==> src/rtl/cpu_ctrl_pkg.sv <==
// Shared definitions for the hardwired control sequencer: states, opcode
// classes, ALU codes and IR field positions.
package cpu_ctrl_pkg;

    typedef enum logic [3:0] {
        S_RESET,
        S_T0,
        S_T1,
        S_T2,
        S_T3,
        S_T4,
        S_T5,
        S_T6,
        S_T7,
        S_PAUSED,
        S_HALTED
    } state_t;

    typedef enum logic [3:0] {
        C_ALU3,
        C_ALUI,
        C_UNARY,
        C_MULDIV,
        C_LDI,
        C_LD,
        C_ST,
        C_NOP,
        C_HALT,
        C_ILLEGAL
    } op_class_t;

    localparam logic [4:0] ALU_INC = 5'b11111;
    localparam logic [4:0] ALU_ADD = 5'b00011;
    localparam logic [4:0] ALU_AND = 5'b00101;
    localparam logic [4:0] ALU_OR  = 5'b00110;

    localparam logic [4:0] OP_LD        = 5'b00000;
    localparam logic [4:0] OP_LDI       = 5'b00001;
    localparam logic [4:0] OP_ST        = 5'b00010;
    localparam logic [4:0] OP_ALU3_LO   = 5'b00011;
    localparam logic [4:0] OP_ALU3_HI   = 5'b01011;
    localparam logic [4:0] OP_ADDI      = 5'b01100;
    localparam logic [4:0] OP_ANDI      = 5'b01101;
    localparam logic [4:0] OP_ORI       = 5'b01110;
    localparam logic [4:0] OP_DIV       = 5'b01111;
    localparam logic [4:0] OP_MUL       = 5'b10000;
    localparam logic [4:0] OP_NEG       = 5'b10001;
    localparam logic [4:0] OP_NOT       = 5'b10010;
    localparam logic [4:0] OP_NOP       = 5'b11010;
    localparam logic [4:0] OP_HALT      = 5'b11011;

    localparam int OPC_MSB = 31;
    localparam int OPC_LSB = 27;
    localparam int RA_MSB  = 26;
    localparam int RA_LSB  = 23;
    localparam int RB_MSB  = 22;
    localparam int RB_LSB  = 19;
    localparam int RC_MSB  = 18;
    localparam int RC_LSB  = 15;
    localparam int C_MSB   = 18;

    function automatic op_class_t decode_class(input logic [4:0] op);
        op_class_t cls;
        if (op >= OP_ALU3_LO && op <= OP_ALU3_HI) begin
            cls = C_ALU3;
        end else begin
            case (op)
                OP_LD:                   cls = C_LD;
                OP_LDI:                  cls = C_LDI;
                OP_ST:                   cls = C_ST;
                OP_ADDI, OP_ANDI, OP_ORI: cls = C_ALUI;
                OP_DIV, OP_MUL:          cls = C_MULDIV;
                OP_NEG, OP_NOT:          cls = C_UNARY;
                OP_NOP:                  cls = C_NOP;
                OP_HALT:                 cls = C_HALT;
                default:                 cls = C_ILLEGAL;
            endcase
        end
        return cls;
    endfunction

    // Immediate forms reuse the ALU codes of their register-register twins.
    function automatic logic [4:0] alui_code(input logic [4:0] op);
        logic [4:0] code;
        case (op)
            OP_ANDI: code = ALU_AND;
            OP_ORI:  code = ALU_OR;
            default: code = ALU_ADD;
        endcase
        return code;
    endfunction

endpackage

==> src/rtl/control_sequencer_if.sv <==
// Control bundle between the sequencer (master) and the datapath/memory
// side (slave): IR and handshake inputs, all strobes and ALU controls out.
interface control_sequencer_if;

    logic [31:0] ir;
    logic        mem_ready;
    logic        stop;

    logic [15:0] rin;
    logic [15:0] rout;
    logic        pc_in;
    logic        pc_out;
    logic        ir_in;
    logic        y_in;
    logic        z_in;
    logic        hi_in;
    logic        lo_in;
    logic        mar_in;
    logic        mdr_in;
    logic        mdr_out;
    logic        z_high_out;
    logic        z_low_out;
    logic        hi_out;
    logic        lo_out;
    logic        in_port_out;
    logic        c_out;
    logic        read;
    logic        write;
    logic [4:0]  alu_op;
    logic [31:0] c_value;
    logic        run;
    logic        illegal;

    modport master (
        input  ir, mem_ready, stop,
        output rin, rout, pc_in, pc_out, ir_in, y_in, z_in, hi_in, lo_in,
               mar_in, mdr_in, mdr_out, z_high_out, z_low_out, hi_out, lo_out,
               in_port_out, c_out, read, write, alu_op, c_value, run, illegal
    );

    modport slave (
        output ir, mem_ready, stop,
        input  rin, rout, pc_in, pc_out, ir_in, y_in, z_in, hi_in, lo_in,
               mar_in, mdr_in, mdr_out, z_high_out, z_low_out, hi_out, lo_out,
               in_port_out, c_out, read, write, alu_op, c_value, run, illegal
    );

endinterface

==> src/rtl/reg_sel_decode.sv <==
// Maps a 4-bit register field to a 16-bit one-hot strobe, all zero when
// disabled.
module reg_sel_decode (
    input  logic [3:0]  sel,
    input  logic        en,
    output logic [15:0] onehot
);

    always_comb begin
        onehot = '0;
        if (en) begin
            onehot[sel] = 1'b1;
        end
    end

endmodule

==> src/rtl/control_sequencer.sv <==
// Hardwired control unit: steps each instruction through fetch T0-T2 and
// execute T3-T7, decoding all datapath strobes from the state and IR.
//
// state    | meaning
// ---------+-----------------------------------------------------------
// RESET    | held by clear; leaves on first edge after release
// T0       | PC to MAR, Z = PC + 1
// T1       | PC <= Z, memory read into MDR, waits for mem_ready
// T2       | MDR to IR
// T3..T7   | execute steps, meaning depends on opcode class
// PAUSED   | stop seen at an instruction boundary, waits for stop=0
// HALTED   | halt executed, exits only by clear
module control_sequencer (
    input  logic                clock,
    input  logic                clear,
    control_sequencer_if.master bus
);

    import cpu_ctrl_pkg::*;

    state_t     state;
    state_t     after_instr;
    op_class_t  op_class;
    logic [4:0] opcode;
    logic [3:0] ra;
    logic [3:0] rb;
    logic [3:0] rc;

    logic       rin_en;
    logic [3:0] rin_sel;
    logic       rout_en;
    logic [3:0] rout_sel;

    assign opcode   = bus.ir[OPC_MSB:OPC_LSB];
    assign ra       = bus.ir[RA_MSB:RA_LSB];
    assign rb       = bus.ir[RB_MSB:RB_LSB];
    assign rc       = bus.ir[RC_MSB:RC_LSB];
    assign op_class = decode_class(opcode);

    assign after_instr = bus.stop ? S_PAUSED : S_T0;

    always_ff @(posedge clock or negedge clear) begin
        if (!clear) begin
            state <= S_RESET;
        end else begin
            case (state)
                S_RESET:  state <= after_instr;
                S_T0:     state <= S_T1;
                S_T1:     if (bus.mem_ready) state <= S_T2;
                S_T2:     state <= S_T3;
                S_T3: begin
                    case (op_class)
                        C_NOP, C_ILLEGAL: state <= after_instr;
                        C_HALT:           state <= S_HALTED;
                        default:          state <= S_T4;
                    endcase
                end
                S_T4: begin
                    if (op_class == C_UNARY) state <= after_instr;
                    else                     state <= S_T5;
                end
                S_T5: begin
                    case (op_class)
                        C_ALU3, C_ALUI, C_LDI: state <= after_instr;
                        C_MULDIV, C_LD, C_ST:  state <= S_T6;
                        default:               state <= S_T0;
                    endcase
                end
                S_T6: begin
                    case (op_class)
                        C_MULDIV: state <= after_instr;
                        C_LD:     if (bus.mem_ready) state <= S_T7;
                        C_ST:     state <= S_T7;
                        default:  state <= S_T0;
                    endcase
                end
                S_T7: begin
                    case (op_class)
                        C_LD:    state <= after_instr;
                        C_ST:    if (bus.mem_ready) state <= after_instr;
                        default: state <= S_T0;
                    endcase
                end
                S_PAUSED: if (!bus.stop) state <= S_T0;
                S_HALTED: state <= S_HALTED;
                default:  state <= S_RESET;
            endcase
        end
    end

    // Strobes are a pure decode of the state register so clear removes
    // Read/Write immediately, without waiting for an edge.
    always_comb begin
        rin_en         = 1'b0;
        rin_sel        = ra;
        rout_en        = 1'b0;
        rout_sel       = rb;
        bus.pc_in      = 1'b0;
        bus.pc_out     = 1'b0;
        bus.ir_in      = 1'b0;
        bus.y_in       = 1'b0;
        bus.z_in       = 1'b0;
        bus.hi_in      = 1'b0;
        bus.lo_in      = 1'b0;
        bus.mar_in     = 1'b0;
        bus.mdr_in     = 1'b0;
        bus.mdr_out    = 1'b0;
        bus.z_high_out = 1'b0;
        bus.z_low_out  = 1'b0;
        bus.c_out      = 1'b0;
        bus.read       = 1'b0;
        bus.write      = 1'b0;
        bus.alu_op     = 5'b00000;
        bus.run        = 1'b1;
        bus.illegal    = 1'b0;

        case (state)
            S_T0: begin
                bus.pc_out = 1'b1;
                bus.mar_in = 1'b1;
                bus.z_in   = 1'b1;
                bus.alu_op = ALU_INC;
            end
            S_T1: begin
                bus.z_low_out = 1'b1;
                bus.pc_in     = 1'b1;
                bus.read      = 1'b1;
                bus.mdr_in    = 1'b1;
            end
            S_T2: begin
                bus.mdr_out = 1'b1;
                bus.ir_in   = 1'b1;
            end
            S_T3: begin
                case (op_class)
                    C_ALU3, C_ALUI, C_LDI, C_LD, C_ST: begin
                        rout_en  = 1'b1;
                        bus.y_in = 1'b1;
                    end
                    C_UNARY: begin
                        rout_en    = 1'b1;
                        bus.z_in   = 1'b1;
                        bus.alu_op = opcode;
                    end
                    C_MULDIV: begin
                        rout_en  = 1'b1;
                        rout_sel = ra;
                        bus.y_in = 1'b1;
                    end
                    C_ILLEGAL: bus.illegal = 1'b1;
                    default: ;
                endcase
            end
            S_T4: begin
                case (op_class)
                    C_ALU3: begin
                        rout_en    = 1'b1;
                        rout_sel   = rc;
                        bus.z_in   = 1'b1;
                        bus.alu_op = opcode;
                    end
                    C_ALUI: begin
                        bus.c_out  = 1'b1;
                        bus.z_in   = 1'b1;
                        bus.alu_op = alui_code(opcode);
                    end
                    C_LDI, C_LD, C_ST: begin
                        bus.c_out  = 1'b1;
                        bus.z_in   = 1'b1;
                        bus.alu_op = ALU_ADD;
                    end
                    C_UNARY: begin
                        bus.z_low_out = 1'b1;
                        rin_en        = 1'b1;
                    end
                    C_MULDIV: begin
                        rout_en    = 1'b1;
                        bus.z_in   = 1'b1;
                        bus.alu_op = opcode;
                    end
                    default: ;
                endcase
            end
            S_T5: begin
                case (op_class)
                    C_ALU3, C_ALUI, C_LDI: begin
                        bus.z_low_out = 1'b1;
                        rin_en        = 1'b1;
                    end
                    C_LD, C_ST: begin
                        bus.z_low_out = 1'b1;
                        bus.mar_in    = 1'b1;
                    end
                    C_MULDIV: begin
                        bus.z_low_out = 1'b1;
                        bus.lo_in     = 1'b1;
                    end
                    default: ;
                endcase
            end
            S_T6: begin
                case (op_class)
                    C_MULDIV: begin
                        bus.z_high_out = 1'b1;
                        bus.hi_in      = 1'b1;
                    end
                    C_LD: begin
                        bus.read   = 1'b1;
                        bus.mdr_in = 1'b1;
                    end
                    C_ST: begin
                        rout_en    = 1'b1;
                        rout_sel   = ra;
                        bus.mdr_in = 1'b1;
                    end
                    default: ;
                endcase
            end
            S_T7: begin
                case (op_class)
                    C_LD: begin
                        bus.mdr_out = 1'b1;
                        rin_en      = 1'b1;
                    end
                    C_ST: bus.write = 1'b1;
                    default: ;
                endcase
            end
            default: bus.run = 1'b0;
        endcase
    end

    assign bus.hi_out      = 1'b0;
    assign bus.lo_out      = 1'b0;
    assign bus.in_port_out = 1'b0;
    assign bus.c_value     = {{(31 - C_MSB){bus.ir[C_MSB]}}, bus.ir[C_MSB:0]};

    reg_sel_decode u_rin_decode (
        .sel    (rin_sel),
        .en     (rin_en),
        .onehot (bus.rin)
    );

    reg_sel_decode u_rout_decode (
        .sel    (rout_sel),
        .en     (rout_en),
        .onehot (bus.rout)
    );

endmodule
==> src/flat_wrapper.sv <==
// flat-port wrapper written by rule: the top's interface ports become plain ports
module control_sequencer_flat import cpu_ctrl_pkg::*;
  (clock, clear, bus_ir, bus_mem_ready, bus_stop, bus_rin, bus_rout, bus_pc_in, bus_pc_out, bus_ir_in, bus_y_in, bus_z_in, bus_hi_in, bus_lo_in, bus_mar_in, bus_mdr_in, bus_mdr_out, bus_z_high_out, bus_z_low_out, bus_hi_out, bus_lo_out, bus_in_port_out, bus_c_out, bus_read, bus_write, bus_alu_op, bus_c_value, bus_run, bus_illegal);
  control_sequencer_if bus_i ();
  input  logic clock;
  input  logic clear;
  input wire logic [$bits(bus_i.ir)-1:0] bus_ir;
  input wire logic [$bits(bus_i.mem_ready)-1:0] bus_mem_ready;
  input wire logic [$bits(bus_i.stop)-1:0] bus_stop;
  output wire logic [$bits(bus_i.rin)-1:0] bus_rin;
  output wire logic [$bits(bus_i.rout)-1:0] bus_rout;
  output wire logic [$bits(bus_i.pc_in)-1:0] bus_pc_in;
  output wire logic [$bits(bus_i.pc_out)-1:0] bus_pc_out;
  output wire logic [$bits(bus_i.ir_in)-1:0] bus_ir_in;
  output wire logic [$bits(bus_i.y_in)-1:0] bus_y_in;
  output wire logic [$bits(bus_i.z_in)-1:0] bus_z_in;
  output wire logic [$bits(bus_i.hi_in)-1:0] bus_hi_in;
  output wire logic [$bits(bus_i.lo_in)-1:0] bus_lo_in;
  output wire logic [$bits(bus_i.mar_in)-1:0] bus_mar_in;
  output wire logic [$bits(bus_i.mdr_in)-1:0] bus_mdr_in;
  output wire logic [$bits(bus_i.mdr_out)-1:0] bus_mdr_out;
  output wire logic [$bits(bus_i.z_high_out)-1:0] bus_z_high_out;
  output wire logic [$bits(bus_i.z_low_out)-1:0] bus_z_low_out;
  output wire logic [$bits(bus_i.hi_out)-1:0] bus_hi_out;
  output wire logic [$bits(bus_i.lo_out)-1:0] bus_lo_out;
  output wire logic [$bits(bus_i.in_port_out)-1:0] bus_in_port_out;
  output wire logic [$bits(bus_i.c_out)-1:0] bus_c_out;
  output wire logic [$bits(bus_i.read)-1:0] bus_read;
  output wire logic [$bits(bus_i.write)-1:0] bus_write;
  output wire logic [$bits(bus_i.alu_op)-1:0] bus_alu_op;
  output wire logic [$bits(bus_i.c_value)-1:0] bus_c_value;
  output wire logic [$bits(bus_i.run)-1:0] bus_run;
  output wire logic [$bits(bus_i.illegal)-1:0] bus_illegal;
  assign bus_i.ir = bus_ir;
  assign bus_i.mem_ready = bus_mem_ready;
  assign bus_i.stop = bus_stop;
  assign bus_rin = bus_i.rin;
  assign bus_rout = bus_i.rout;
  assign bus_pc_in = bus_i.pc_in;
  assign bus_pc_out = bus_i.pc_out;
  assign bus_ir_in = bus_i.ir_in;
  assign bus_y_in = bus_i.y_in;
  assign bus_z_in = bus_i.z_in;
  assign bus_hi_in = bus_i.hi_in;
  assign bus_lo_in = bus_i.lo_in;
  assign bus_mar_in = bus_i.mar_in;
  assign bus_mdr_in = bus_i.mdr_in;
  assign bus_mdr_out = bus_i.mdr_out;
  assign bus_z_high_out = bus_i.z_high_out;
  assign bus_z_low_out = bus_i.z_low_out;
  assign bus_hi_out = bus_i.hi_out;
  assign bus_lo_out = bus_i.lo_out;
  assign bus_in_port_out = bus_i.in_port_out;
  assign bus_c_out = bus_i.c_out;
  assign bus_read = bus_i.read;
  assign bus_write = bus_i.write;
  assign bus_alu_op = bus_i.alu_op;
  assign bus_c_value = bus_i.c_value;
  assign bus_run = bus_i.run;
  assign bus_illegal = bus_i.illegal;
  control_sequencer u_core (.clock(clock), .clear(clear), .bus(bus_i));
endmodule
==> config.mk <==
export PLATFORM = asap7
export DESIGN_NAME = control_sequencer_flat
export DESIGN_NICKNAME = d
export VERILOG_FILES = /design/src/rtl/cpu_ctrl_pkg.sv /design/src/rtl/control_sequencer_if.sv /design/src/rtl/reg_sel_decode.sv /design/src/rtl/control_sequencer.sv /design/src/flat_wrapper.sv
export SDC_FILE = /design/constraint.sdc
export NUM_CORES = 1
export LEC_CHECK = 0
export BUFFER_PORTS_ARGS = -buffer_cell BUFx2_ASAP7_75t_R
export CAP_MARGIN = 40
export CELL_PAD_IN_SITES_DETAIL_PLACEMENT = 1
export CELL_PAD_IN_SITES_GLOBAL_PLACEMENT = 1
export CORE_MARGIN = 1
export CORE_UTILIZATION = 33
export CORNER = BC
export DETAILED_ROUTE_END_ITERATION = 10
export GPL_TIMING_DRIVEN = 0
export PLACE_DENSITY_LB_ADDON = 0.2
export SETUP_SLACK_MARGIN = 5.0
export SLEW_MARGIN = 20
export SYNTH_ARGS = -nofsm -noshare
export SYNTH_HDL_FRONTEND = slang
export SYNTH_HIERARCHICAL = 1
export SYNTH_MINIMUM_KEEP_SIZE = 0
export SYNTH_SLANG_ARGS = --single-unit
export TNS_END_PERCENT = 100
==> constraint.sdc <==
# times in ps, capacitances in fF
create_clock -name clock -period 498 [get_ports clock]
set_input_delay 24.9 -clock clock [delete_from_list [all_inputs] [get_ports clock]]
set_output_delay 24.9 -clock clock [all_outputs]
set_load 1 [all_outputs]
# After elaboration in Yosys (flattened, before gate mapping)
# Memory sizes are Yosys's and may differ from the RTL's.
# Index checks and enable logic that the tools add are counted.
dict set report word_totals {
  ramBits 0
  memories 1
  register_bits 4
  latchBits 0
  romBits 128
  in_bits 36
}
# memory words width read_ports rd_ports_with_merged_regs write_ports line
set mem_list {}
lappend mem_list {{(name not given)} 32 4 1 0 0 cpu_ctrl_pkg.sv:67} ;# case (op)
dict set report classes {
  addsub 0
  mul 0
  eq_ne 25
  mux 55
  n_lt_le_gt_ge 6
  div_mod_pow 0
  shifts 0
  bitwise_logic 0
  n_reduce_logical 16
}
# operator count
set ops {}
lappend ops {{4-bit case mux with 11 select lines} 1}
lappend ops {{4-bit 2-to-1 mux} 10}
lappend ops {{4-bit by 3-bit equality test with 1-bit output (second input constant)} 8}
lappend ops {{16-bit 2-to-1 mux} 2}
lappend ops {{5-bit case mux with 3 select lines} 2}
lappend ops {{4-bit case mux with 2 select lines} 3}
lappend ops {{4-bit case mux with 3 select lines} 2}
lappend ops {{1-bit 2-to-1 mux} 23}
lappend ops {{4-bit equality test (second input constant)} 5}
lappend ops {{4-bit by 2-bit equality test with 1-bit output (second input constant)} 4}
lappend ops {{1-bit case mux with 3 select lines} 4}
lappend ops {{5-bit by 4-bit equality test with 1-bit output (second input constant)} 2}
lappend ops {{4-bit by 5-bit less-than comparator with 1-bit output (second input constant)} 2}
lappend ops {{3-bit OR reduction} 3}
lappend ops {{1-bit demux with 4-bit select} 2}
lappend ops {{4-bit by 1-bit equality test with 1-bit output (second input constant)} 2}
lappend ops {{4-bit by 1-bit greater-or-equal comparator with 1-bit output (second input constant)} 2}
lappend ops {{4-bit zero test} 2}
lappend ops {{1-bit case mux with 2 select lines} 4}
lappend ops {{8-bit OR reduction} 1}
lappend ops {{7-bit OR reduction} 1}
lappend ops {{3-bit inequality test (second input constant)} 2}
lappend ops {{3-bit case mux with 2 select lines} 1}
lappend ops {{2-bit OR reduction} 3}
lappend ops {{8 further kinds} 11}

# Logic depth before layout (Yosys ltp)
# Gate-level depths: netlist of run 1.
dict set report depth {
  word_depth 11
  depth_mapped 9
  ltp_nobuf 7
}

# By module
# Netlist of run 1, hierarchy kept.
# module cells_each area_per_inst_um2 instances
set by_module_without_submodules {}
lappend by_module_without_submodules {control_sequencer 180 17.802 1}
lappend by_module_without_submodules {reg_sel_decode 25 2.683 2}

# Least setup slack after synthesis of run 1
# No wires, ideal clock.
dict set report synth_path {
  path_kind {flip-flop to output port}
  start {register u_core.state[2]}
  end {output bus_rout[0]}
  stages_incl_launch_ff 9
  required_time_ps 473.1
  setup_slack_ps 262.7
  arrival_time_ps 210.4
  cell_sequence {DFFASRHQNx1 -> NOR2x1 -> AND3x1 -> AND3x1 -> AO21x1 -> AO222x2 -> BUFx6f -> NOR2x2 -> AND4x2}
}
dict set report synth_via {
  elab_chain_len 7
}
# element line
set synth_rtl {}
lappend synth_rtl {{start: declaration} control_sequencer.sv:21} ;# state_t state;
lappend synth_rtl {{start signal: assignment} control_sequencer.sv:47} ;# S_RESET: state <= after_instr;
lappend synth_rtl {{start signal: assignment} control_sequencer.sv:53} ;# C_NOP, C_ILLEGAL: state <= after_instr;
lappend synth_rtl {{start signal: assignment} control_sequencer.sv:59} ;# if (op_class == C_UNARY) state <= after_instr;
lappend synth_rtl {{4-bit by 3-bit equality test with 1-bit output} control_sequencer.sv:117} ;# case (state)
lappend synth_rtl {{4-bit case mux with 3 select lines (*)} control_sequencer.sv:117}
lappend synth_rtl {{via u_core.rout_sel[2]} control_sequencer.sv:32} ;# logic [3:0] rout_sel;
lappend synth_rtl {{4-bit by 5-bit less-than comparator with 1-bit output (implied by the code) or 4-bit by 1-bit greater-or-equal comparator with 1-bit output (tied branches)} reg_sel_decode.sv:12} ;# onehot[sel] = 1'b1;
lappend synth_rtl {{1-bit logical AND (implied by the code)} reg_sel_decode.sv:12}
lappend synth_rtl {{1-bit 2-to-1 mux (implied by the code)} reg_sel_decode.sv:12}
lappend synth_rtl {{1-bit demux with 4-bit select (*)} reg_sel_decode.sv:12}
lappend synth_rtl {{16-bit 2-to-1 mux (*)} reg_sel_decode.sv:11} ;# if (en) begin
lappend synth_rtl {{end: declaration} flat_wrapper.sv:11} ;# output wire logic [$bits(bus_i.rout)-1:0] bus_rout;
# The timed path passes the listed nets; every way through them passes the cells marked *.

# Worst setup path after layout of run 1
dict set report layout_path {
  start {register u_core.state[1]}
  end {output bus_rout[9]}
}
# Same word-level chain as after synthesis.

==> results of run 1 <==
-- Yosys cell counts, types with 3 or more instances --
master	count	area share, %
OR4x1_ASAP7_75t_R	7	3.1
NAND2x1_ASAP7_75t_R	5	1.9
AND4x1_ASAP7_75t_R	9	4.0
OR5x1_ASAP7_75t_R	4	2.0
BUFx3_ASAP7_75t_R	4	1.5
BUFx6f_ASAP7_75t_R	7	4.4
NOR2x1_ASAP7_75t_R	9	3.4
AND5x1_ASAP7_75t_R	18	9.1
AO21x1_ASAP7_75t_R	17	6.4
BUFx2_ASAP7_75t_R	43	14
AND2x2_ASAP7_75t_R	8	3.0
OR2x2_ASAP7_75t_R	5	1.9
AO222x2_ASAP7_75t_R	4	3.0
AND4x2_ASAP7_75t_R	6	3.0
OA21x2_ASAP7_75t_R	9	4.0
DFFASRHQNx1_ASAP7_75t_R	4	6.5
INVx3_ASAP7_75t_R	3	0.94
AND3x1_ASAP7_75t_R	20	7.6
INVx1_ASAP7_75t_R	9	1.7
OA211x2_ASAP7_75t_R	3	1.5
OR3x1_ASAP7_75t_R	6	2.3
INVx2_ASAP7_75t_R	7	1.8
-- power groups by stage --
| stage | registers (uW) | logic (uW) | clock network (uW) |
|---|---|---|---|
| final | 26.5 | 230 | 12.8 |
| after global routing | 27.1 | 239 | 13.8 |
| after CTS | 26.6 | 230 | 12.6 |
| after detailed placement | 26.7 | 228 | 0 |
| after global placement | 26.7 | 228 | 0 |
| after floorplan | 25.6 | 172 | 0 |
-- kinds of logic after synthesis --
logic type / after synthesis / share of synthesized area (%)
other: 2 / 0.378
XOR/XNOR: 2 / 1.38
flip-flops: 4 / 6.54
AO/OA/AOI/OAI: 45 / 22.5
AND/OR/NAND/NOR: 104 / 45.3
buffers and inverters: 73 / 23.9
-- layout by cell type (no fill, tap or decap), drive strengths merged, types with 2 or more instances in the layout --
cell type,Yosys,final
OAI21,2,2
NAND3,2,2
AND5,18,18
NOR2,11,11
AO32,2,2
INV,19,19
OA33,2,2
BUF,54,164
AOI21,2,2
OR2,5,5
TIELO,1,3
NAND2,6,6
OA21,9,9
DFFASRHQN,4,4
AO222,4,4
AO21,17,17
OR4,7,7
AND4,15,15
OA211,3,3
TIEHI,1,4
OR3,6,6
OR5,4,4
AND3,22,22
AND2,8,8
-- path summary, 6_finish.rpt --
path | start | endpoint | slack [ps] | depth (start not counted)
worst max-delay path | u_core/state[1] | bus_rout[9] | 200 | 7
min in group clock | bus_stop | u_core/state[3] | 29 | 3
worst min-delay path | clear | u_core/state[0] | 5 | 2
worst max register to register | u_core/state[1] | u_core/state[3] | 294 | 5
worst min register to register | u_core/state[0] | u_core/state[0] | 82 | 4
max in group asynchronous | clear | u_core/state[1] | 483 | 2
-- layout make-up --
| class | instances | area (sq um) |
|---|---|---|
| flip-flops and latches | 4 | 1.52 |
| multi-input cells | 151 | 16.0 |
| clock buffers | 3 | 0.219 |
| fillers | 584 | 34.2 |
| inverters | 19 | 1.02 |
| tie cells | 7 | 0.306 |
| plain buffers | 54 | 4.51 |
| well taps | 60 | 1.75 |
| repair buffers | 107 | 7.80 |
-- worst reg2reg max path, delay by kind of cell, from the launching register on --
kind,cells,stage delay [ps]
AND/OR/NAND/NOR,3,86
flip-flops,1,54
buffers and inverters,1,31
AO/OA/AOI/OAI,1,20
-- per-layer routing --
| layer | vias to the layer above | track usage [%] | wire length [um] | share of wire (%) |
|---|---|---|---|---|
| M3 | 206 | 15.6 | 343 | 44 |
| M1 | 1053 | - | - | - |
| M6 | 0 | 0 | 0 | 0 |
| M7 | - | 0 | 0 | 0 |
| M4 | 75 | 2.27 | 70 | 9.0 |
| M5 | 0 | 3.60 | 55 | 7.1 |
| M2 | 1379 | 19.0 | 307 | 40 |
-- what timing repair did --
action | in CTS | in global routing
endpoints found under the setup margin | 0 | 0
hold buffers | 1 | 0
endpoints found under the hold margin | 4 | 0
-- per-stage QoR --
stage | power (uW) | cell area [sq um] | worst slack (ps)
floorplan | 197 | 23.4 | 263
global placement | 255 | 32.9 | 223
detailed placement | 255 | 32.9 | 223
CTS | 269 | 33.2 | 203
global route | 280 | 33.2 | 193
finish | 269 | 33.2 | 200
==> summary by stage, run 1 <==
Power
The sequential share of power is 9.8%. The maximum vdd drop is 1.41 mV. The clock network accounts for 4.7% of the total power. Net switching is 46.9% of the power. The internal power summed over all cells is 143 uW. The analysis attributes to net switching a power of 126 uW. In this run the power density over the cells is 8120 nW/um^2. The share of total power dissipated in combinational logic is 85.4%. The static leakage is 0.0214 uW.

CTS
The clock latency on the worst-skew pair is 25 ps. Clock-pin slew was measured on the worst setup and hold paths at 7 ps. Gates resized during post-CTS repair numbered 0. The clock passes through at most 2 buffers. The tree is rooted in a BUFx2_ASAP7_75t_R. The clock sink count is 4. CTS built an H-tree with a depth of 1.

In this run, CTS created clock tree buffers numbering 3. The number of buffers added for setup after CTS is 0. The CTS tree is built.

Synthesis
The register bit count reported by yosys is 4. The synthesized area divided by synthesized cell count is 0.101 sq um. The number of different library cells used by synthesis comes to 38. The number of warnings reported in the yosys synthesis log is 35. The top flip-flop cell by instance count after synthesis is DFFASRHQNx1_ASAP7_75t_R.

The proportion of synthesized flip-flops having asynchronous set or reset is 100%. After technology mapping, the gate count stands at 230. The total standard cell area after synthesis is 23.2 sq um.

Summing the sequential cell areas from Yosys gives 6.54% of the chip area.

Timing
After layout, the worst path uses 59.9% of the clock period. Across the routed clock network, the largest skew measured is 0.751 ps. The minimum period implied by the final worst setup slack is 298 ps. In this run the tightest slew margin relative to its limit is 86.1%. The final hold slack is 4.73 ps. The number of failing hold endpoints at the final stage came to 0. The transition time at the pin with the least slew margin is 44.5 ps. Setup repair after global routing left no endpoint under its margin. Setup total negative slack on the finished layout was measured at 0 ps. The number of endpoints failing setup at the final stage is 0. Based on the critical path, the design can be clocked at up to 3350 MHz. The final-report max-slew violation count is 0.

Drt
After detailed routing, the number of remaining DRC violations is 0. The final layout contains routed wiring with a total length of 777 um. Dividing the detail-routed via count by the number of cells gives 6.70. The DRC violation total after the first TritonRoute iteration is 64. The routed length per instance is 1.92 um. Detailed routing inserted a total of 2713 vias. The detailed-router iteration count before antenna repair is 4. The count of nets left with antenna violations after detail routing is 0.

Floorplanning
The initialized floorplan defines 30 standard-cell rows. The die is 10.4 um tall. The floorplan step defined a die boundary enclosing 108 sq um.

The core region is 67.4 sq um. For this configuration, the core starts out at a cell density of 34.4%. Measured along the x axis, the die boundary spans 10.4 um.

The number of top-level pins is 125.

Place
The placed instance count is 401. Buffers placed on the I/O ports in this run total 106. The HPWL reported at the end of detailed placement is 643 um. The congestion estimate from routability-driven global placement came to 0.530.

Final layout
The layout overhead on the synthesized area is 43.1%. The number of flip-flops under the largest register name is 4. The number of diodes is 0. For this run, the share of the core covered by cells in the final layout is 49.2%. The largest registers in the layout are u_core/state (4). The net count of the finished layout is 383.

The count of cells in the finished layout, fillers not included, comes to 405. u_core/state holds more flip-flops than any other register. Cells with a size suffix above 1 make up 63.8% of the layout.

Critical path
STA puts the critical path data arrival time at 273 ps. On the worst path, the slowest cell contributes a delay of 54 ps. The category of the worst setup path launch point is a register.

The largest fanout of any net on the critical path is 10. The most prevalent standard cell on the critical path is BUFx2_ASAP7_75t_R. Traced cell by cell, the critical path runs through BUFx2 > AND4x1 > AO21x1 > AO222x2 > INVx2 > AND5x1 > BUFx2.

The cell type of the slowest stage on the worst timing path is DFFASRHQNx1_ASAP7_75t_R. The critical path data required time is 473 ps. The category of the most critical setup path is register to primary output. The kind of cell adding the most delay to the critical path is compound AO/OA/AOI/OAI gates.

The number of buffers and inverters on the critical path is 3. STA classifies the critical path endpoint as a primary output.

GRT
The global-route total usage across every layer is 8.31%. The maximum number of pins on one net before global-route repair is 16. The sum of overflow across all layers after global routing is 0.

The global-route wire length before repair is 1200 um. The via count of the first global-routing pass is 2476.

Min path
The worst hold path class is primary input to async pin.

Flow run
The tool flagged a number of max-cap violations equal to 0.

Run status
The flow ran to the end, and the final reports show no timing, DRC or antenna violations.
(Power assumes the default switching activity.)
==> run 2: changes to the inputs <==
Settings changed: ABC_AREA set to 1, CORE_UTILIZATION 33 to 30.
Clock period 498 ps to 240 ps, I/O delays scaled along.
==> summary by stage, run 2 <==
Drt
The routed length per instance is 1.67 um (was 1.92 um). The DRC violation total after the first TritonRoute iteration is 11 (was 64). The via count was 2604 (was 2713).

The final wirelength was 791 um (was 777 um). The detailed-route DRC error count is 0 (unchanged). The detailed-router iteration count before antenna repair is 2 (was 4). The count of nets left with antenna violations after detail routing came to 0 (unchanged). The detail-routed via count per cell was 5.49 (was 6.70).

Timing
The final-report max-slew violation count is 0 (unchanged). In the finished design, the share of the clock period the worst path needs comes to 114%. The maximum clock frequency is 3650 MHz. The number of failing hold endpoints at the final stage is 0 (unchanged). The post-layout worst setup margin is -33.8 ps (was 200 ps). The worst clock skew is 0.861 ps (was 0.751 ps).

Unrepaired setup endpoints after global routing: yes (was no). The transition time at the pin with the least slew margin is 50.7 ps (was 44.5 ps). The final hold slack is 2.57 ps (was 4.73 ps).

The remaining max-slew budget at the tightest pin came to 84.2% (was 86.1%). The routed design could run at a clock period as short as 274 ps. The number of endpoints failing setup at the final stage came to 32 (was 0).

Floorplanning
The die outline area is 139 sq um (was 108 sq um). The number of top-level pins is 125 (unchanged). The overall die width was 11.8 um (was 10.4 um).

The effective utilization at floorplan came to 30.4% (was 34.4%). The area of the core was 95.0 sq um (was 67.4 sq um). The floorplan die height was 11.8 um (was 10.4 um). The number of cell rows is 36 (was 30).

Synthesis
Top cells by count, synth: 42 x NOR2x1_ASAP7_75t_R, 39 x BUFx2_ASAP7_75t_R, 25 x INVx1_ASAP7_75t_R, 20 x NAND2x1_ASAP7_75t_R, 16 x AOI21x1_ASAP7_75t_R (was 43 x BUFx2_ASAP7_75t_R, 20 x AND3x1_ASAP7_75t_R, 18 x AND5x1_ASAP7_75t_R, 17 x AO21x1_ASAP7_75t_R). The post-synthesis share of cell area spent on and, or, nand and nor gates is 52.3% (was 45.3%). The sequential-to-total area share from yosys stat is 5.25% (was 6.54%). The total standard cell area after synthesis came to 28.9 sq um (was 23.2 sq um). The most frequently used cell type in the post-synthesis netlist is NOR2x1_ASAP7_75t_R (was BUFx2_ASAP7_75t_R). The area share of the largest cell type after synthesis is 12.7% (was 13.5%). The dominant combinational cell family by area after synthesis is simple AND/OR/NAND/NOR gates (unchanged). The synthesized area divided by synthesized cell count is 0.105 sq um (was 0.101 sq um). The number of distinct library cell variants in the gate-level netlist after synthesis came to 35 (was 38).

Leading cell types by total area after synthesis: NOR2x1_ASAP7_75t_R 13%, BUFx2_ASAP7_75t_R 9.8%, NAND3x2_ASAP7_75t_R 8.1% (was BUFx2_ASAP7_75t_R 14%, AND5x1_ASAP7_75t_R 9.1%, AND3x1_ASAP7_75t_R 7.6%). The parity-gate share of the synthesized area counting xor and xnor cells is 0.606% (was 1.38%). The number of warnings reported in the yosys synthesis log was 35 (unchanged). The register bit count reported by yosys is 4 (unchanged). The proportion of synthesized flip-flops having asynchronous set or reset is 100% (unchanged).

The number of standard cells after synthesis is 275 (was 230). The top flip-flop cell by instance count after synthesis is DFFASRHQNx1_ASAP7_75t_R (unchanged). The adder-cell share of the synthesized area is 0% (unchanged). The cell type with the largest total area after synthesis is NOR2x1_ASAP7_75t_R (was BUFx2_ASAP7_75t_R).

The share of the synthesized area in compound gates (AO/OA/AOI/OAI) is 20.5% (was 22.5%).

Critical path
The critical path data required time is 228 ps (was 473 ps). The kind of cell adding the most delay to the critical path is compound AO/OA/AOI/OAI gates (unchanged). The category of the worst setup path launch point is a register (unchanged). The category of the most critical setup path is register to primary output (unchanged). The largest fanout of any net on the critical path came to 4 (was 10). The launching instance or port of the critical path is u_core/state[3] (was u_core/state[1]). The worst reg-to-reg path cell count came to 9 (was 5). The cell type of the slowest stage on the worst timing path is DFFASRHQNx1_ASAP7_75t_R (unchanged). The reg-to-reg startpoint is u_core/state[2] (was u_core/state[1]).

The slack of the worst reg-to-reg path came to 17 ps (was 294 ps). The destination of the worst register-to-register timing path is u_core/state[3] (unchanged). The number of buffers and inverters on the critical path is 5 (was 3). Critical path cell sequence: INVx2 > NOR2x2 > AND3x1 > BUFx6f > INVx6 > OA211x2 > OA21x2 > OA21x2 > OAI21x1 > BUFx6f > NAND3x2 > NOR2x1 > BUFx3 (was BUFx2 > AND4x1 > AO21x1 > AO222x2 > INVx2 > AND5x1 > BUFx2). The type of element capturing the critical path is a primary output (unchanged). The critical path endpoint was bus_rout[14] (was bus_rout[9]). The data arrival time of the critical path came to 262 ps (was 273 ps).

The highest cell delay on the worst timing path was 44 ps (was 54 ps). The number of logic stages on the critical path including buffering is 13 (was 7).

GRT
The maximum number of pins on one net before global-route repair is 16 (unchanged). The sum of overflow across all layers after global routing is 0 (unchanged). The global-route wire length before repair is 1270 um (was 1200 um). The via count of the first global-routing pass was 2718 (was 2476). The global-route total usage across every layer is 6.81% (was 8.31%).

CTS
The maximum level of the CTS H-tree is 1 (unchanged). The number of buffers created by CTS is 3 (unchanged). The clock slew seen by the registers of the worst setup and hold paths is 7 ps (about the same). The number of buffers on the longest clock path is 2 (unchanged). The clock root buffer master is BUFx2_ASAP7_75t_R (unchanged). The clock sink count is 4 (unchanged). The CTS tree is built (unchanged).

The clock latency on the worst-skew pair was 25 ps (about the same).

Place
The number of buffers added on ports is 101 (was 106). The pre-CTS setup slack is -50.9 ps (was 223 ps). The placed instance count is 453 (was 401).

The final weighted congestion in routability-driven placement is 0.508 (was 0.530). The HPWL reported at the end of detailed placement is 702 um (was 643 um).

Flow run
The max-cap check violation count is 0 (unchanged).

Min path
The worst hold path class is primary input to register (was primary input to async pin). The critical hold path startpoint is bus_stop.

Final layout
The layout overhead on the synthesized area was 43.4% (was 43.1%). The filler-free cell count of the finished design is 474 (was 405). The total number of nets in the final design was 440 (was 383).

The number of diodes is 0 (unchanged). The proportion of layout cells with a drive suffix above 1 is 58.5% (was 63.8%). The number of flip-flops under the largest register name is 4 (unchanged). Most frequent cells in the layout: 112 x BUFx2_ASAP7_75t_R, 47 x BUFx3_ASAP7_75t_R, 41 x NOR2x1_ASAP7_75t_R, 21 x INVx1_ASAP7_75t_R, 18 x NAND2x1_ASAP7_75t_R (was 153 x BUFx2_ASAP7_75t_R, 20 x AND3x1_ASAP7_75t_R, 18 x AND5x1_ASAP7_75t_R, 17 x AO21x1_ASAP7_75t_R). The most common cell after layout, fill and taps aside is BUFx2_ASAP7_75t_R (unchanged). The register with the most flip-flops was u_core/state (unchanged). Registers with the most flip-flops: u_core/state (4) (unchanged).

Power
The maximum vdd drop is 3.19 mV (was 1.41 mV). The internal power summed over all cells is 320 uW (was 143 uW). The sequential share of power was 7.6% (was 9.8%). The switching component of the power came to 319 uW (was 126 uW).

The power density over the cells was 15400 nW/um^2 (was 8120 nW/um^2). The relative contribution of the clock network to total power is 4.1% (was 4.7%). The static leakage is 0.0276 uW (was 0.0214 uW). The part of the total power dissipated in combinational logic came to 88.3% (was 85.4%). The fraction of power spent switching nets is 50.0% (was 46.9%).

Run status
The checks that failed: setup timing. Outcome: complete, but fails checks (was finished clean).
==> run 2: worst min-delay path: cells and delay by family <==
| family | cells | cell delay (ps) |
|---|---|---|
| buf+inv | 1 | 14 |
| compound gates | 2 | 12 |
==> run 2: layout make-up <==
| class | instances | area [sq um] |
|---|---|---|
| plain buffers | 48 | 4.11 |
| clock buffers | 3 | 0.219 |
| fillers | 748 | 53.6 |
| inverters | 37 | 2.10 |
| multi-input cells | 184 | 21.4 |
| flip-flops and latches | 4 | 1.52 |
| well taps | 72 | 2.10 |
| tie cells | 7 | 0.306 |
| repair buffers | 119 | 9.67 |
==> run 2: cells by family (layout without fill, tap and decap cells) <==
family,count (synthesis),in the layout
DFF,4,4
xor gates and xnor gates,1,1
buffers and inverters,85,207
and+or+nand+nor,130,130
other,2,7
AOI/OAI and AO/OA,53,53
==> run 2: what timing repair did <==
item                       CTS  global route
hold buffers                 2             0
setup endpoints to repair   32            34
setup buffers               12             4
hold endpoints to repair     4             0
pin swaps                   19            15
gates resized for setup     19            20
==> run 2: per-layer routing <==
layer	routed length [um]	global-route usage, %	vias to the layer above
M7	0	0	-
M6	0	0	0
M5	32	1.60	0
M4	82	2.21	49
M3	363	14.1	157
M2	313	15.1	1311
M1	-	-	1087
==> run 2: stage by stage <==
step | instance area, sq um | total power (uW) | utilization (%) | TNS, ps
after global routing | 41.4 | 669 | 43.6 | -1147
after CTS | 40.6 | 637 | 42.8 | -823
after floorplan | 29.3 | 449 | - | -249
after detailed placement | 38.8 | 570 | 40.9 | -898
after global placement | 38.8 | 567 | 40.9 | -883
final | 41.4 | 639 | 43.6 | -817
==> run 2: how the worst min path moves through the flow <==
stage               slack (ps)  cells past startpoint              end
finish                       3                      3  u_core/state[3]
global route                 3                      3  u_core/state[3]
CTS                          3                      3  u_core/state[3]
detailed placement          10                      1  u_core/state[1]
global placement             9                      1  u_core/state[1]
floorplan                   -5                      0  u_core/state[0]
==> run 2: power by group through the flow <==
stage | Clock (uW) | Sequential, uW | Combinational [uW]
after floorplan | 0 | 53.1 | 396
after global placement | 0 | 54.9 | 512
after detailed placement | 0 | 54.9 | 515
after CTS | 26.6 | 48.7 | 561
after global routing | 27.8 | 49.2 | 592
final | 26.2 | 48.6 | 564
==> run 3: changes to the inputs <==
Settings changed: CORE_ASPECT_RATIO set to 0.75.
==> summary by stage, run 3 (synthesis results as in run 2) <==
Power
The static leakage is 0.0265 uW (was 0.0276 uW). The power density over the cells is 15900 nW/um^2 (was 15400 nW/um^2). The maximum vdd drop is 3.14 mV (was 3.19 mV).

GRT
The maximum number of pins on one net before global-route repair is 16 (unchanged). The sum of overflow across all layers after global routing is 0 (unchanged). The global-route total usage across every layer came to 7.10% (was 6.81%). The global-route wire length before repair is 1300 um (was 1270 um). The via count of the first global-routing pass was 2688 (was 2718).

Drt
The detailed-route DRC error count is 0 (unchanged). The top layer reached by signal wires is M5 (unchanged). The via count was 2651 (was 2604). The sum of M3 wire segment lengths after detailed routing is 339 um (was 363 um). The final wirelength is 820 um (was 791 um). The count of nets left with antenna violations after detail routing is 0 (unchanged). The M2 layer wirelength in the final routing is 379 um (was 313 um). The M4 layer wire length in the routed design was 66 um (was 82 um). The detail-routed via count per cell is 5.75 (was 5.49). The routed length per instance was 1.78 um (was 1.67 um). The detailed-router iteration count before antenna repair is 2 (unchanged). The DRC violation total after the first TritonRoute iteration was 26 (was 11).

Timing
The final-report max-slew violation count is 0 (unchanged). The maximum clock frequency was 3530 MHz (was 3650 MHz). The final clock period utilization by the worst path is 118% (was 114%). The minimum period implied by the final worst setup slack is 284 ps (was 274 ps). The number of endpoints failing setup at the final stage is 32 (unchanged). The transition time at the pin with the least slew margin came to 51.3 ps (was 50.7 ps). Unrepaired setup endpoints after global routing: yes (unchanged). The worst clock skew was 0.429 ps (was 0.861 ps). The post-layout worst setup margin is -43.5 ps (was -33.8 ps). The remaining max-slew budget at the tightest pin is 84.0% (was 84.2%).

The number of failing hold endpoints at the final stage is 0 (unchanged).

Place
The placed instance count is 443 (was 453). The HPWL reported at the end of detailed placement is 715 um (was 702 um). The final weighted congestion in routability-driven placement is 0.509 (was 0.508). The number of buffers added on ports was 101 (unchanged).

Floorplanning
The area of the core was 94.5 sq um (was 95.0 sq um). The number of cell rows came to 31 (was 36). The overall die width is 13.3 um (was 11.8 um). The floorplan die height came to 10.5 um (was 11.8 um).

The number of top-level pins came to 125 (unchanged). The effective utilization at floorplan is 30.6% (was 30.4%). The die outline area was 140 sq um (was 139 sq um).

Final layout
The area of combinational cells with multiple inputs is 21.4 sq um (about the same). The layout overhead on the synthesized area is 40.2% (was 43.4%). The number of diodes is 0 (unchanged). Registers with the most flip-flops: u_core/state (4) (unchanged). The number of flip-flops under the largest register name is 4 (unchanged). The sequential standard cell area was 1.52 sq um (unchanged). Most frequent cells in the layout: 127 x BUFx2_ASAP7_75t_R, 41 x NOR2x1_ASAP7_75t_R, 27 x BUFx3_ASAP7_75t_R, 21 x INVx1_ASAP7_75t_R, 18 x NAND2x1_ASAP7_75t_R (was 112 x BUFx2_ASAP7_75t_R, 47 x BUFx3_ASAP7_75t_R, 41 x NOR2x1_ASAP7_75t_R, 21 x INVx1_ASAP7_75t_R, 18 x NAND2x1_ASAP7_75t_R). The core utilization of the finished layout was 42.8% (was 43.6%).

The filler-free cell count of the finished design is 461 (was 474). The number of fill cells was 688 (was 748). The proportion of layout cells with a drive suffix above 1 was 57.9% (was 58.5%). The most common cell after layout, fill and taps aside is BUFx2_ASAP7_75t_R (unchanged). The register with the most flip-flops is u_core/state (unchanged).

The total number of nets in the final design is 437 (was 440).

CTS
The maximum level of the CTS H-tree is 1 (unchanged). The CTS tree is built (unchanged). The clock root buffer master is BUFx4_ASAP7_75t_R (was BUFx2_ASAP7_75t_R). The clock sink count came to 4 (unchanged). The clock slew seen by the registers of the worst setup and hold paths is 7 ps (about the same). The clock latency on the worst-skew pair came to 33 ps (was 25 ps). The number of buffers created by CTS is 3 (unchanged). The number of buffers on the longest clock path was 2 (unchanged).

Critical path
The highest cell delay on the worst timing path was 44 ps (about the same). The data arrival time of the critical path is 272 ps (was 262 ps). The number of buffers and inverters on the critical path is 5 (unchanged). The critical path data required time is 228 ps (about the same).

The cell type of the slowest stage on the worst timing path is DFFASRHQNx1_ASAP7_75t_R (unchanged). The type of element capturing the critical path was a primary output (unchanged). The kind of cell adding the most delay to the critical path was compound AO/OA/AOI/OAI gates (unchanged).

Critical path cell sequence: INVx2 > NOR2x2 > AND3x1 > BUFx6f > INVx6 > OA211x2 > OA21x2 > OA21x2 > OAI21x1 > INVx2 > NAND2x2 > NOR2x1 > BUFx3 (was INVx2 > NOR2x2 > AND3x1 > BUFx6f > INVx6 > OA211x2 > OA21x2 > OA21x2 > OAI21x1 > BUFx6f > NAND3x2 > NOR2x1 > BUFx3). The category of the most critical setup path was register to primary output (unchanged). The category of the worst setup path launch point is a register (unchanged). The largest fanout of any net on the critical path is 4 (unchanged).

Flow run
The max-cap check violation count was 0 (unchanged).

Run status
Outcome: complete, but fails checks (unchanged). Violations in the final reports: setup timing (unchanged).

Min path
The worst hold path class is primary input to register (unchanged).
-- run 3: path summary, 6_finish.rpt --
path / startpoint / endpoint / slack [ps] / cells past startpoint
setup / recovery: u_core/state[3] / bus_rout[1] / -44 / 13
hold / removal: bus_stop / u_core/state[3] / 7 / 4
setup reg to reg: u_core/state[3] / u_core/state[2] / 14 / 9
hold reg to reg: u_core/state[0] / u_core/state[0] / 61 / 3
max in group asynchronous: clear / u_core/state[3] / 221 / 4
min in group asynchronous: clear / u_core/state[2] / 8 / 4
-- run 3: area by class of cell --
class	instances	area share, %
timing repair buffer	116	22.2
clock buffer	3	0.756
tap	62	4.47
multi-input combinational	184	52.8
tie	7	0.756
sequential	4	3.75
inverter	37	5.19
buffer	48	10.2
-- run 3: power breakdown --
| part | total (uW) | switching (uW) | internal, uW |
|---|---|---|---|
| registers | 48.6 | 7.78 | 40.8 |
| logic | 555 | 301 | 254 |
| clock network | 39.1 | 9.53 | 29.5 |
| total | 643 | 318 | 325 |
-- run 3: metal layers --
metal,track usage [%],vias up
M7,0,-
M1,-,1082
M5,1.80,0
M4,1.90,50
M3,12.7,147
M2,18.1,1372
M6,0,0
-- run 3: what timing repair did --
action                     4_1_cts  5_1_grt
resized for setup               19        0
setup buffers                   11        0
setup endpoints to repair       32       32
hold endpoints to repair         5        0
hold buffers                     4        0
pin swaps                       16       10
-- run 3: through the flow --
step	total power, uW	setup WS (ps)	TNS [ps]	instance area, sq um	hold slack [ps]
6_report	643	-43.5	-1057	40.5	6.96
5_1_grt	674	-51.4	-1333	40.5	8.01
4_1_cts	647	-44.7	-1093	40.5	7.30
3_5_place_dp	569	-51.6	-925	38.5	9.64
3_3_place_gp	568	-51.2	-903	38.5	9.40
2_1_floorplan	449	-19.7	-249	29.3	-4.90
-- run 3: tightest hold or removal path, cell delays in order --
cell and delay (ps):
BUFx2_ASAP7_75t_R 10, BUFx2_ASAP7_75t_R 15, OAI21x1_ASAP7_75t_R 6, AOI21x1_ASAP7_75t_R 6
